File: src/rtl/rename_pkg.sv
// Shared types and sizing for the rename stage: register file sizes, tag widths,
// the renamed-lane record and a saturating counter helper.
package rename_pkg;

    localparam int ARCH_REGS = 32;
    localparam int PHYS_REGS = 64;
    localparam int AW        = $clog2(ARCH_REGS);
    localparam int PW        = $clog2(PHYS_REGS);
    localparam int FL_DEPTH  = PHYS_REGS - ARCH_REGS;

    typedef logic [AW-1:0] arch_t;
    typedef logic [PW-1:0] phys_t;

    typedef struct packed {
        phys_t       ps1;
        phys_t       ps2;
        phys_t       pd;
        phys_t       old_pd;
        logic [31:0] instr;
    } renamed_lane_t;

    function automatic logic [31:0] sat_inc32(input logic [31:0] v);
        return (v == '1) ? v : v + 32'd1;
    endfunction

endpackage

File: src/rtl/rename_stage_nw_if.sv
// Decode-side, dispatch-side and retire-side signals of the rename stage.
// master = the surrounding pipeline, slave = rename_stage_nw.
interface rename_stage_nw_if
    import rename_pkg::*;
#(
    parameter int LANES     = 2,
    parameter int RET_LANES = 2
) ();

    logic                    in_valid;
    logic                    in_ready;
    logic [LANES-1:0]        in_has_rd;
    logic [LANES*AW-1:0]     in_rs1;
    logic [LANES*AW-1:0]     in_rs2;
    logic [LANES*AW-1:0]     in_rd;
    logic [LANES*32-1:0]     in_instr;
    logic [31:0]             in_pc;

    logic                    out_valid;
    logic                    out_ready;
    logic [LANES*PW-1:0]     out_ps1;
    logic [LANES*PW-1:0]     out_ps2;
    logic [LANES*PW-1:0]     out_pd;
    logic [LANES*PW-1:0]     out_old_pd;
    logic [LANES*32-1:0]     out_instr;
    logic [31:0]             out_pc;

    logic [RET_LANES-1:0]    ret_valid;
    logic [RET_LANES*PW-1:0] ret_tag;
    logic [PW:0]             fl_count;

    modport master (
        output in_valid, in_has_rd, in_rs1, in_rs2, in_rd, in_instr, in_pc,
        output out_ready, ret_valid, ret_tag,
        input  in_ready, out_valid, out_ps1, out_ps2, out_pd, out_old_pd,
        input  out_instr, out_pc, fl_count
    );

    modport slave (
        input  in_valid, in_has_rd, in_rs1, in_rs2, in_rd, in_instr, in_pc,
        input  out_ready, ret_valid, ret_tag,
        output in_ready, out_valid, out_ps1, out_ps2, out_pd, out_old_pd,
        output out_instr, out_pc, fl_count
    );

endinterface

File: src/rtl/rename_free_list.sv
// Circular free list of physical tags: up to LANES pops from head and
// RET_LANES compacted pushes at tail per cycle; pushes are visible next cycle.
module rename_free_list
    import rename_pkg::*;
#(
    parameter int LANES     = 2,
    parameter int RET_LANES = 2
) (
    input  logic                         clk,
    input  logic                         rst_n,
    input  logic [$clog2(LANES+1)-1:0]   pop_cnt,
    output phys_t                        pop_tag [LANES],
    input  logic [RET_LANES-1:0]         push_valid,
    input  phys_t                        push_tag [RET_LANES],
    output logic [PW:0]                  count
);

    localparam int FW = (FL_DEPTH > 1) ? $clog2(FL_DEPTH) : 1;
    typedef logic [FW-1:0] ptr_t;

    phys_t       mem_q [FL_DEPTH];
    phys_t       mem_d [FL_DEPTH];
    ptr_t        head_q, head_d;
    ptr_t        tail_q, tail_d;
    logic [PW:0] count_q, count_d;
    int          n_push;
    logic        overflow;

    function automatic ptr_t ptr_add(input ptr_t p, input int n);
        int s;
        s = int'(p) + n;
        if (s >= FL_DEPTH) s = s - FL_DEPTH;
        return ptr_t'(s);
    endfunction

    always_comb begin
        for (int k = 0; k < LANES; k++) begin
            pop_tag[k] = mem_q[ptr_add(head_q, k)];
        end
    end

    // Tag 0 is never returned; pushes beyond capacity are dropped and flagged.
    always_comb begin
        mem_d    = mem_q;
        n_push   = 0;
        overflow = 1'b0;
        for (int i = 0; i < RET_LANES; i++) begin
            if (push_valid[i] && push_tag[i] != '0) begin
                if (int'(count_q) + n_push < FL_DEPTH) begin
                    mem_d[ptr_add(tail_q, n_push)] = push_tag[i];
                    n_push = n_push + 1;
                end else begin
                    overflow = 1'b1;
                end
            end
        end
        head_d  = ptr_add(head_q, int'(pop_cnt));
        tail_d  = ptr_add(tail_q, n_push);
        count_d = count_q - (PW+1)'(pop_cnt) + (PW+1)'(n_push);
    end

    always_ff @(posedge clk or negedge rst_n) begin
        if (!rst_n) begin
            for (int i = 0; i < FL_DEPTH; i++) begin
                mem_q[i] <= PW'(ARCH_REGS + i);
            end
            head_q  <= '0;
            tail_q  <= '0;
            count_q <= (PW+1)'(FL_DEPTH);
        end else begin
            mem_q   <= mem_d;
            head_q  <= head_d;
            tail_q  <= tail_d;
            count_q <= count_d;
        end
    end

    assign count = count_q;

    assert property (@(posedge clk) disable iff (!rst_n) !overflow)
        else $error("rename_free_list: retire push beyond capacity dropped");

endmodule

File: src/rtl/rename_stage_nw.sv
// Registered N-lane rename stage: RAT lookup with intra-group bypass, free-list
// allocation, valid/ready output register. Optional stall counters: RENAME_STALL_CNT_EN.
module rename_stage_nw
    import rename_pkg::*;
#(
    parameter int LANES     = 2,
    parameter int RET_LANES = 2
) (
    input  logic               clk,
    input  logic               rst_n,
    rename_stage_nw_if.slave   bus
`ifdef RENAME_STALL_CNT_EN
    ,
    output logic [31:0]        stall_free_cnt,
    output logic [31:0]        stall_bp_cnt
`endif
);

    localparam int CW = $clog2(LANES+1);

    arch_t            rs1 [LANES];
    arch_t            rs2 [LANES];
    arch_t            rd  [LANES];
    logic [LANES-1:0] is_real;

    phys_t            rat_q [ARCH_REGS];
    phys_t            rat_d [ARCH_REGS];
    renamed_lane_t    lane_q [LANES];
    renamed_lane_t    lane_d [LANES];
    logic [31:0]      pc_q, pc_d;
    logic             out_valid_q, out_valid_d;

    phys_t            pop_tag  [LANES];
    phys_t            push_tag [RET_LANES];
    phys_t            pd   [LANES];
    phys_t            ps1  [LANES];
    phys_t            ps2  [LANES];
    phys_t            old  [LANES];
    logic [CW-1:0]    pop_cnt;
    logic [PW:0]      fl_count;
    logic             in_ready;
    logic             accept;

    always_comb begin
        is_real = '0;
        for (int k = 0; k < LANES; k++) begin
            rs1[k]     = bus.in_rs1[k*AW +: AW];
            rs2[k]     = bus.in_rs2[k*AW +: AW];
            rd[k]      = bus.in_rd[k*AW +: AW];
            is_real[k] = bus.in_has_rd[k] && (bus.in_rd[k*AW +: AW] != '0);
        end
        for (int r = 0; r < RET_LANES; r++) begin
            push_tag[r] = bus.ret_tag[r*PW +: PW];
        end
    end

    // Readiness ignores has_rd so it never depends on the group being offered.
    assign in_ready = (!out_valid_q || bus.out_ready) && (fl_count >= (PW+1)'(LANES));
    assign accept   = bus.in_valid && in_ready;
    assign pop_cnt  = accept ? CW'($countones(is_real)) : '0;

    always_comb begin
        int n_alloc;
        n_alloc = 0;
        for (int k = 0; k < LANES; k++) begin
            pd[k] = '0;
            if (is_real[k]) begin
                pd[k]   = pop_tag[n_alloc];
                n_alloc = n_alloc + 1;
            end
        end
    end

    // Later lanes see the newest in-group producer; ascending j lets the highest win.
    always_comb begin
        for (int k = 0; k < LANES; k++) begin
            ps1[k] = (rs1[k] == '0) ? '0 : rat_q[rs1[k]];
            ps2[k] = (rs2[k] == '0) ? '0 : rat_q[rs2[k]];
            old[k] = rat_q[rd[k]];
            for (int j = 0; j < k; j++) begin
                if (is_real[j]) begin
                    if (rd[j] == rs1[k]) ps1[k] = pd[j];
                    if (rd[j] == rs2[k]) ps2[k] = pd[j];
                    if (rd[j] == rd[k])  old[k] = pd[j];
                end
            end
            if (!is_real[k]) old[k] = '0;
        end
    end

    always_comb begin
        rat_d       = rat_q;
        lane_d      = lane_q;
        pc_d        = pc_q;
        out_valid_d = out_valid_q;
        if (accept) begin
            out_valid_d = 1'b1;
            pc_d        = bus.in_pc;
            for (int k = 0; k < LANES; k++) begin
                lane_d[k].ps1    = ps1[k];
                lane_d[k].ps2    = ps2[k];
                lane_d[k].pd     = pd[k];
                lane_d[k].old_pd = old[k];
                lane_d[k].instr  = bus.in_instr[k*32 +: 32];
                if (is_real[k]) rat_d[rd[k]] = pd[k];
            end
        end else if (bus.out_ready) begin
            out_valid_d = 1'b0;
        end
    end

    always_ff @(posedge clk or negedge rst_n) begin
        if (!rst_n) begin
            for (int i = 0; i < ARCH_REGS; i++) begin
                rat_q[i] <= PW'(i);
            end
            for (int k = 0; k < LANES; k++) begin
                lane_q[k] <= '0;
            end
            pc_q        <= '0;
            out_valid_q <= 1'b0;
        end else begin
            rat_q       <= rat_d;
            lane_q      <= lane_d;
            pc_q        <= pc_d;
            out_valid_q <= out_valid_d;
        end
    end

    rename_free_list #(
        .LANES     (LANES),
        .RET_LANES (RET_LANES)
    ) u_free_list (
        .clk        (clk),
        .rst_n      (rst_n),
        .pop_cnt    (pop_cnt),
        .pop_tag    (pop_tag),
        .push_valid (bus.ret_valid),
        .push_tag   (push_tag),
        .count      (fl_count)
    );

    always_comb begin
        for (int k = 0; k < LANES; k++) begin
            bus.out_ps1[k*PW +: PW]    = lane_q[k].ps1;
            bus.out_ps2[k*PW +: PW]    = lane_q[k].ps2;
            bus.out_pd[k*PW +: PW]     = lane_q[k].pd;
            bus.out_old_pd[k*PW +: PW] = lane_q[k].old_pd;
            bus.out_instr[k*32 +: 32]  = lane_q[k].instr;
        end
    end

    assign bus.out_valid = out_valid_q;
    assign bus.out_pc    = pc_q;
    assign bus.in_ready  = in_ready;
    assign bus.fl_count  = fl_count;

`ifdef RENAME_STALL_CNT_EN
    logic [31:0] stall_free_cnt_q, stall_free_cnt_d;
    logic [31:0] stall_bp_cnt_q, stall_bp_cnt_d;

    always_comb begin
        stall_free_cnt_d = stall_free_cnt_q;
        stall_bp_cnt_d   = stall_bp_cnt_q;
        if (bus.in_valid && fl_count < (PW+1)'(LANES)) stall_free_cnt_d = sat_inc32(stall_free_cnt_q);
        if (bus.in_valid && out_valid_q && !bus.out_ready) stall_bp_cnt_d = sat_inc32(stall_bp_cnt_q);
    end

    always_ff @(posedge clk or negedge rst_n) begin
        if (!rst_n) begin
            stall_free_cnt_q <= '0;
            stall_bp_cnt_q   <= '0;
        end else begin
            stall_free_cnt_q <= stall_free_cnt_d;
            stall_bp_cnt_q   <= stall_bp_cnt_d;
        end
    end

    assign stall_free_cnt = stall_free_cnt_q;
    assign stall_bp_cnt   = stall_bp_cnt_q;
`endif

endmodule
File: src/flat_wrapper.sv
// flat-port wrapper written by rule: the top's interface ports become plain ports
module rename_stage_nw_flat import rename_pkg::*;
#(
    parameter int LANES     = 2,
    parameter int RET_LANES = 2
)
  (clk, rst_n, bus_in_valid, bus_in_has_rd, bus_in_rs1, bus_in_rs2, bus_in_rd, bus_in_instr, bus_in_pc, bus_out_ready, bus_ret_valid, bus_ret_tag, bus_in_ready, bus_out_valid, bus_out_ps1, bus_out_ps2, bus_out_pd, bus_out_old_pd, bus_out_instr, bus_out_pc, bus_fl_count);
  rename_stage_nw_if #(.LANES(LANES), .RET_LANES(RET_LANES)) bus_i ();
  input  logic clk;
  input  logic rst_n;
  input wire logic [$bits(bus_i.in_valid)-1:0] bus_in_valid;
  input wire logic [$bits(bus_i.in_has_rd)-1:0] bus_in_has_rd;
  input wire logic [$bits(bus_i.in_rs1)-1:0] bus_in_rs1;
  input wire logic [$bits(bus_i.in_rs2)-1:0] bus_in_rs2;
  input wire logic [$bits(bus_i.in_rd)-1:0] bus_in_rd;
  input wire logic [$bits(bus_i.in_instr)-1:0] bus_in_instr;
  input wire logic [$bits(bus_i.in_pc)-1:0] bus_in_pc;
  input wire logic [$bits(bus_i.out_ready)-1:0] bus_out_ready;
  input wire logic [$bits(bus_i.ret_valid)-1:0] bus_ret_valid;
  input wire logic [$bits(bus_i.ret_tag)-1:0] bus_ret_tag;
  output wire logic [$bits(bus_i.in_ready)-1:0] bus_in_ready;
  output wire logic [$bits(bus_i.out_valid)-1:0] bus_out_valid;
  output wire logic [$bits(bus_i.out_ps1)-1:0] bus_out_ps1;
  output wire logic [$bits(bus_i.out_ps2)-1:0] bus_out_ps2;
  output wire logic [$bits(bus_i.out_pd)-1:0] bus_out_pd;
  output wire logic [$bits(bus_i.out_old_pd)-1:0] bus_out_old_pd;
  output wire logic [$bits(bus_i.out_instr)-1:0] bus_out_instr;
  output wire logic [$bits(bus_i.out_pc)-1:0] bus_out_pc;
  output wire logic [$bits(bus_i.fl_count)-1:0] bus_fl_count;
  assign bus_i.in_valid = bus_in_valid;
  assign bus_i.in_has_rd = bus_in_has_rd;
  assign bus_i.in_rs1 = bus_in_rs1;
  assign bus_i.in_rs2 = bus_in_rs2;
  assign bus_i.in_rd = bus_in_rd;
  assign bus_i.in_instr = bus_in_instr;
  assign bus_i.in_pc = bus_in_pc;
  assign bus_i.out_ready = bus_out_ready;
  assign bus_i.ret_valid = bus_ret_valid;
  assign bus_i.ret_tag = bus_ret_tag;
  assign bus_in_ready = bus_i.in_ready;
  assign bus_out_valid = bus_i.out_valid;
  assign bus_out_ps1 = bus_i.out_ps1;
  assign bus_out_ps2 = bus_i.out_ps2;
  assign bus_out_pd = bus_i.out_pd;
  assign bus_out_old_pd = bus_i.out_old_pd;
  assign bus_out_instr = bus_i.out_instr;
  assign bus_out_pc = bus_i.out_pc;
  assign bus_fl_count = bus_i.fl_count;
  rename_stage_nw #(.LANES(LANES), .RET_LANES(RET_LANES)) u_core (.clk(clk), .rst_n(rst_n), .bus(bus_i));
endmodule
File: config.mk
export PLATFORM = asap7
export DESIGN_NAME = rename_stage_nw_flat
export DESIGN_NICKNAME = d
export VERILOG_FILES = /design/src/rtl/rename_pkg.sv /design/src/rtl/rename_stage_nw_if.sv /design/src/rtl/rename_free_list.sv /design/src/rtl/rename_stage_nw.sv /design/src/flat_wrapper.sv
export SDC_FILE = /design/constraint.sdc
export NUM_CORES = 2
export LEC_CHECK = 0
export BUFFER_PORTS_ARGS = -buffer_cell BUFx2_ASAP7_75t_R
export CORE_UTILIZATION = 50
export CORNER = WC
export CTS_BUF_LIST = BUFx8_ASAP7_75t_R
export CTS_CLUSTER_SIZE = 24
export DETAILED_ROUTE_END_ITERATION = 16
export GPL_TIMING_DRIVEN = 1
export PLACE_DENSITY = 0.81
export SYNTH_ARGS = -nofsm -noshare
export SYNTH_HDL_FRONTEND = slang
export SYNTH_HIERARCHICAL = 1
export SYNTH_MINIMUM_KEEP_SIZE = 0
export SYNTH_SLANG_ARGS = --single-unit
File: constraint.sdc
# times in ps, capacitances in fF
create_clock -name clk -period 2400 [get_ports clk]
set_input_delay 240 -clock clk [delete_from_list [all_inputs] [get_ports clk]]
set_output_delay 240 -clock clk [all_outputs]
set_load 3 [all_outputs]
* After elaboration in Yosys (flattened, before gate mapping)
Index checks and enable logic that the tools add are counted.
** Word-level totals
- Flip-flop bits (word level) :: 546
- Input bits :: 146
- Output and inout bits :: 153
- Word-level logic and storage cells :: 231
** Operators by class
- Add/subtract/negate cells :: 15
- Magnitude comparators :: 24
- Eq/ne operators :: 3
- Mux-type cells :: 78
- Bitwise gates (word level) :: 11
- Reduce and logical (&&, ||, !) cells :: 21
** Operator list (count)
- 192-bit two-way mux :: 7
- 192-bit bitwise mux :: 4
- 6-bit binary-select mux with 5-bit select :: 8
- 6-bit two-way mux :: 37
- 6-bit demux with 5-bit select :: 4
- 6-bit greater-or-equal comparator, second input constant :: 13
- 32-bit two-way mux :: 2
- 5-bit NOT with 6-bit output :: 10
- 5-bit two-way mux :: 10
- 32-bit by 2-bit adder with 32-bit output, second input constant :: 1
- 6-bit by 32-bit adder with 32-bit output :: 1
- 8-bit by 32-bit adder with 32-bit output :: 1
- 32-bit by 2-bit greater-or-equal comparator with 1-bit output, second input constant :: 1
- 32-bit by 7-bit greater-or-equal comparator with 1-bit output, second input constant :: 1
- 32-bit by 7-bit less-than comparator with 1-bit output, second input constant :: 1
- 1-bit NOT with 32-bit output :: 1
- 5-bit by 1-bit subtractor with 5-bit output, second input constant :: 6
- 6-bit by 1-bit less-than comparator with 1-bit output, second input constant :: 4
- 5-bit zero test :: 4
- 5-bit == test :: 3
- 5-bit by 6-bit greater-or-equal comparator with 1-bit output, second input constant :: 2
- 6-bit nonzero test :: 2
- 1-bit logical AND :: 10
- 5-bit nonzero test :: 2
- other kinds (13) :: 17

* Logic depth before layout (Yosys ltp)
- Word-level depth :: 16
- Depth in mapped cells :: 17
- Mapped depth without buffers :: 12

* By module
The synthesis kept the hierarchy.
** Modules (own cells, without submodules)
- rename_stage_nw :: times used 1, cells an instance 3611, area an instance 430.023 µm², sequential area each 125.475 µm²
- rename_free_list :: times used 1, cells an instance 1705, area an instance 223.774 µm², sequential area each 79.228 µm²

* Worst setup path after synthesis
OpenSTA, ideal clock, no wires.
- Path kind :: input port to flip-flop
- Start :: input port bus_in_valid
- End :: register u_core.u_free_list.count_q[6], in the netlist u_core/u_free_list/count[6]
- Setup time :: 34.5 ps
- Arrival time :: 947.6 ps
- Required time :: 2365.5 ps
- Path slack :: 1417.8 ps
- Stages on the path :: 15
- Path buffers :: 4
- Path through :: OA21x2 > OA21x2 > BUFx2 > BUFx3 > BUFx3 > BUFx2 > AND3x1 > INVx1 > FAx1 > INVx1 > FAx1 > OR4x1 > NOR2x1 > AOI21x1 > XNOR2x2
** Between the ends
- Longest elaborated chain between the ends :: 4
** RTL lines
- start, declared :: RTL line flat_wrapper.sv:11 : input wire logic [$bits(bus_i.in_valid)-1:0] bus_in_valid;
- 1-bit logical AND :: RTL line rename_stage_nw.sv:59 : assign accept = bus.in_valid && in_ready;
- 2-bit two-way mux :: RTL line rename_stage_nw.sv:60 : assign pop_cnt = accept ? CW'($countones(is_real)) : '0;
- net u_core.pop_cnt[1] :: RTL line rename_stage_nw.sv:39 : logic [CW-1:0] pop_cnt;
- 7-bit by 2-bit subtractor with 7-bit output :: RTL line rename_free_list.sv:59 : count_d = count_q - (PW+1)'(pop_cnt) + (PW+1)'(n_push);
- 7-bit adder :: RTL line rename_free_list.sv:59
- net u_core.u_free_list.count_d[6] :: RTL line rename_free_list.sv:25 : logic [PW:0] count_q, count_d;
- end signal, assigned :: RTL line rename_free_list.sv:69 : count_q <= (PW+1)'(FL_DEPTH);
- end signal, assigned :: RTL line rename_free_list.sv:74 : count_q <= count_d;
- end, declared :: RTL line rename_free_list.sv:25
The timed path passes the listed nets, and every way through them passes these cells.
A chain may end at the register's enable or synchronous reset.

==> run_results.csv <==
group,metric,value,unit
clock_tree,cts_buffers,72,
global_routing,overflow,0,
synthesis,yosys_warnings,34,
sta,fmax,0.767,GHz
clock_tree,cts_resized,0,
synthesis,synth-simple-area-share,23.3,%
layout,nNetsFinal,5875,
floorplan,ios,299,
layout,fin_cells,6110,
clock_tree,cts.clk_slew.worst_paths,23,ps
flow_run,maxCapViolations,0,
layout,diodes,0,
setup_path,critical-path-max-stage-delay,157,ps
setup_path,end_kind,"flop",
sta,drv_slew,53,
place,place.gp.congestion,0.692,
clock_tree,ctsHtreeMaxLevel,3,
floorplan,core_area,1300,um^2
drt,ant_nets,0,
synthesis,ys_types,50,
setup_path,cp.buffers_inverters,4,
floorplan,die_area,1460,um^2
drt,post-route-drc-count,0,
drt,drt_iter0_drc,2458,
setup_path,critPathKind,"flop to flop",
synthesis,syn_inst,5316,
clock_tree,clk_latency,143,ps
hold_path,hold_class,"flop to flop",
drt,num_vias,58500,
place,portBuffers,298,
sta,setup_viol,0,
setup_path,crit_path_cell_trace,"BUFx6f > BUFx3 > NAND2x1 > OA222x2 > AO21x1 > OA211x2 > NOR2x1 > BUFx2 > INVx1 > AOI21x1 > OA21x2 > AND2x2 > AO222x2",
synthesis,synth_top_area_share,31.3,%
sta,hold_viol,0,
clock_tree,cts.path.max_buffers,3,
sta,max_slew_margin,-8.13,%
sta,tns,0,ps
synthesis,synth.area.top_cells,"DFFASRHQNx1, OA211x2, NAND2x1, AO21x1, BUFx2",
synthesis,synthAdderAreaFrac,0.156,%
place,dpl.hpwl,15900,um
global_routing,grt_max_degree,108,
sta,finClkSkew,14.2,ps
run_status,failed_checks,"max-slew violations",
layout,drive_gt1_share,31.9,%
global_routing,grt_pass1_wl,30400,um
sta,rsz0062_at_grt,"false",
setup_path,crit_family,"buffers and inverters",
setup_path,start_kind,"flop",
clock_tree,clock_sinks,540,
synthesis,netlist_area,654,um^2
sta,finalCritPeriodShare,54.3,%
synthesis,synth-compound-area-share,34.1,%
clock_tree,holdBufCountCts,0,
pwr,powerDensity,1970,nW/um^2
run_status,status,"complete, but fails checks",
synthesis,synth_comb_area_leader,"compound AO/OA/AOI/OAI gates",
synthesis,synth_seq_area_share,31.3,%
pwr,peakVddDrop,1530,uV
synthesis,synth_xor_area_share,0.861,%
clock_tree,postCtsSetupRepairBufs,0,
synthesis,synth_area_leader_cell,"DFFASRHQNx1",
setup_path,slowest_stage,"BUFx3",
setup_path,crit_path_max_fanout,107,
pwr,leakage,6550,nW
setup_path,cp.arrival,1410,ps
layout,synthToLayoutAreaGrowth,5.39,%
synthesis,ys_ff_latch,540,
drt,dr.pass1.iters,5,
setup_path,crit_required,2506,ps
sta,post-route-min-period,1303,ps
global_routing,grtUsageTotal,17.2,%
floorplan,rows,133,
floorplan,initial_core_util,50.4,%
place,placed_cells,5983,
drt,avgViaCountPerCell,9.57,
layout,fillers,6579,
global_routing,grt_pass1_vias,48200,
synthesis,synth.avg_cell_area,0.123,um^2
floorplan,dieWidth,38.2,um
drt,wl,21900,um
floorplan,die_h,38.2,um
clock_tree,cts_root_buf,"BUFx8",
clock_tree,tritoncts,"done",
drt,wire_per_inst,3.59,um
sta,tightest_slew,346,ps
## Yosys cell counts (all sizes together)
cell type and number:
OR5 15, OR3 149, OA211 645, OA33 34
OR2 32, AO31 3, TIEHI 2, AOI21 113
AO21 448, XNOR2 16, INV 534, AOI211 10
OA22 17, AO22 65, XOR2 19, OA222 28
AO222 25, NOR3 2, DFFASRHQN 540, AOI221 21
OAI21 47, AND3 176, BUF 570, FA 5
OA21 229, AOI22 49, NAND3 5, NAND2 728
NOR2 152, AND2 290, AND5 4, OR4 92
OA31 6, OAI22 22, AND4 53, AO221 90
AO32 80
## registers in the layout (all words and copies together), names as in the netlist
name	flops
u_core/u_free_list/mem_q	192
u_core/rat_q	186
u_core/bus.out_instr	64
u_core/bus.out_pc	32
u_core/bus.out_old_pd	12
u_core/bus.out_pd	12
u_core/bus.out_ps1	12
u_core/bus.out_ps2	12
u_core/u_free_list/count	7
u_core/u_free_list/head_q	5
u_core/u_free_list/tail_q	5
u_core/bus.out_valid	1
## per-layer routing
| metal | part of all wire [%] | wire (um) | GRT usage [%] |
|---|---|---|---|
| M7 | 0.11 | 25 | 0.115 |
| M2 | 26 | 5720 | 36.5 |
| M3 | 45 | 9870 | 32.6 |
| M5 | 7.6 | 1670 | 7.78 |
| M4 | 21 | 4560 | 8.32 |
| M6 | 0.35 | 77 | 0.128 |
## cells in the final DEF, fill, tap and decap left out, types with 34 or more instances in the layout
| master | instances |
|---|---|
| INVx1 | 546 |
| DFFASRHQNx1 | 540 |
| OR4x1 | 91 |
| AND4x1 | 47 |
| TIEHIx1 | 540 |
| NAND2x1 | 726 |
| NOR2x1 | 152 |
| BUFx8 | 89 |
| BUFx2 | 332 |
| OA211x2 | 645 |
| AOI21x1 | 113 |
| OA21x2 | 229 |
| AO221x1 | 89 |
| AO32x1 | 80 |
| AND3x1 | 176 |
| OR3x1 | 149 |
| AOI22x1 | 49 |
| OA33x2 | 34 |
| AO22x1 | 59 |
| OAI21x1 | 47 |
| AO21x1 | 447 |
| AND2x2 | 288 |
## through the flow
step | worst slack [ps] | power (mW) | utilization [%] | hold slack [ps] | area, um^2
after global routing | 1120 | 1.38 | 53.1 | 89.4 | 689
after global placement | 1237 | 1.14 | 51.7 | 84.6 | 671
final | 1097 | 1.35 | 53.1 | 86.2 | 689
after floorplan | 1418 | 1.02 | - | 80.6 | 677
after CTS | 1206 | 1.33 | 53.1 | 85.7 | 689
after detailed placement | 1218 | 1.15 | 51.7 | 85.7 | 671
## path summary, 6_finish.rpt
path	from	to	slack, ps	cells past startpoint
setup / recovery	u_core/u_free_list/head_q[1]	u_core/rat_q[173]	1097	13
hold / removal	u_core/rat_q[167]	u_core/rat_q[167]	86	1
setup reg to reg	u_core/u_free_list/head_q[1]	u_core/rat_q[173]	1097	13
hold reg to reg	u_core/rat_q[167]	u_core/rat_q[167]	86	1
max in group asynchronous	rst_n	u_core/rat_q[97]	1708	4
min in group asynchronous	rst_n	u_core/bus.out_ps2[6]	113	1
## power breakdown
part | internal, mW | switching [mW] | total [mW]
logic | 0.330 | 0.402 | 0.737
registers | 0.320 | 0.116 | 0.437
clock network | 0.0985 | 0.0824 | 0.181
total | 0.748 | 0.600 | 1.35
## cell families (layout without fill, tap and decap cells)
family	count (synthesis)	in the layout
buffers and inverters	1104	1027
adder cells (fa/ha/maj)	5	5
flip-flops	540	540
AND/OR/NAND/NOR	1698	1698
AO/OA/AOI/OAI	1932	1932
XOR/XNOR	35	35
other	2	540
## layout make-up
cell class | count | area, um^2 | area share, %
clock inverter | 41 | 2.74 | 0.398
tap | 333 | 9.71 | 1.41
multi-input combinational | 3670 | 381 | 55.4
tie | 540 | 23.6 | 3.43
timing repair buffer | 366 | 28.3 | 4.11
inverter | 534 | 23.5 | 3.41
clock buffer | 86 | 15.0 | 2.18
sequential | 540 | 205 | 29.7
Note: power is estimated with default switching activity, not from simulation.
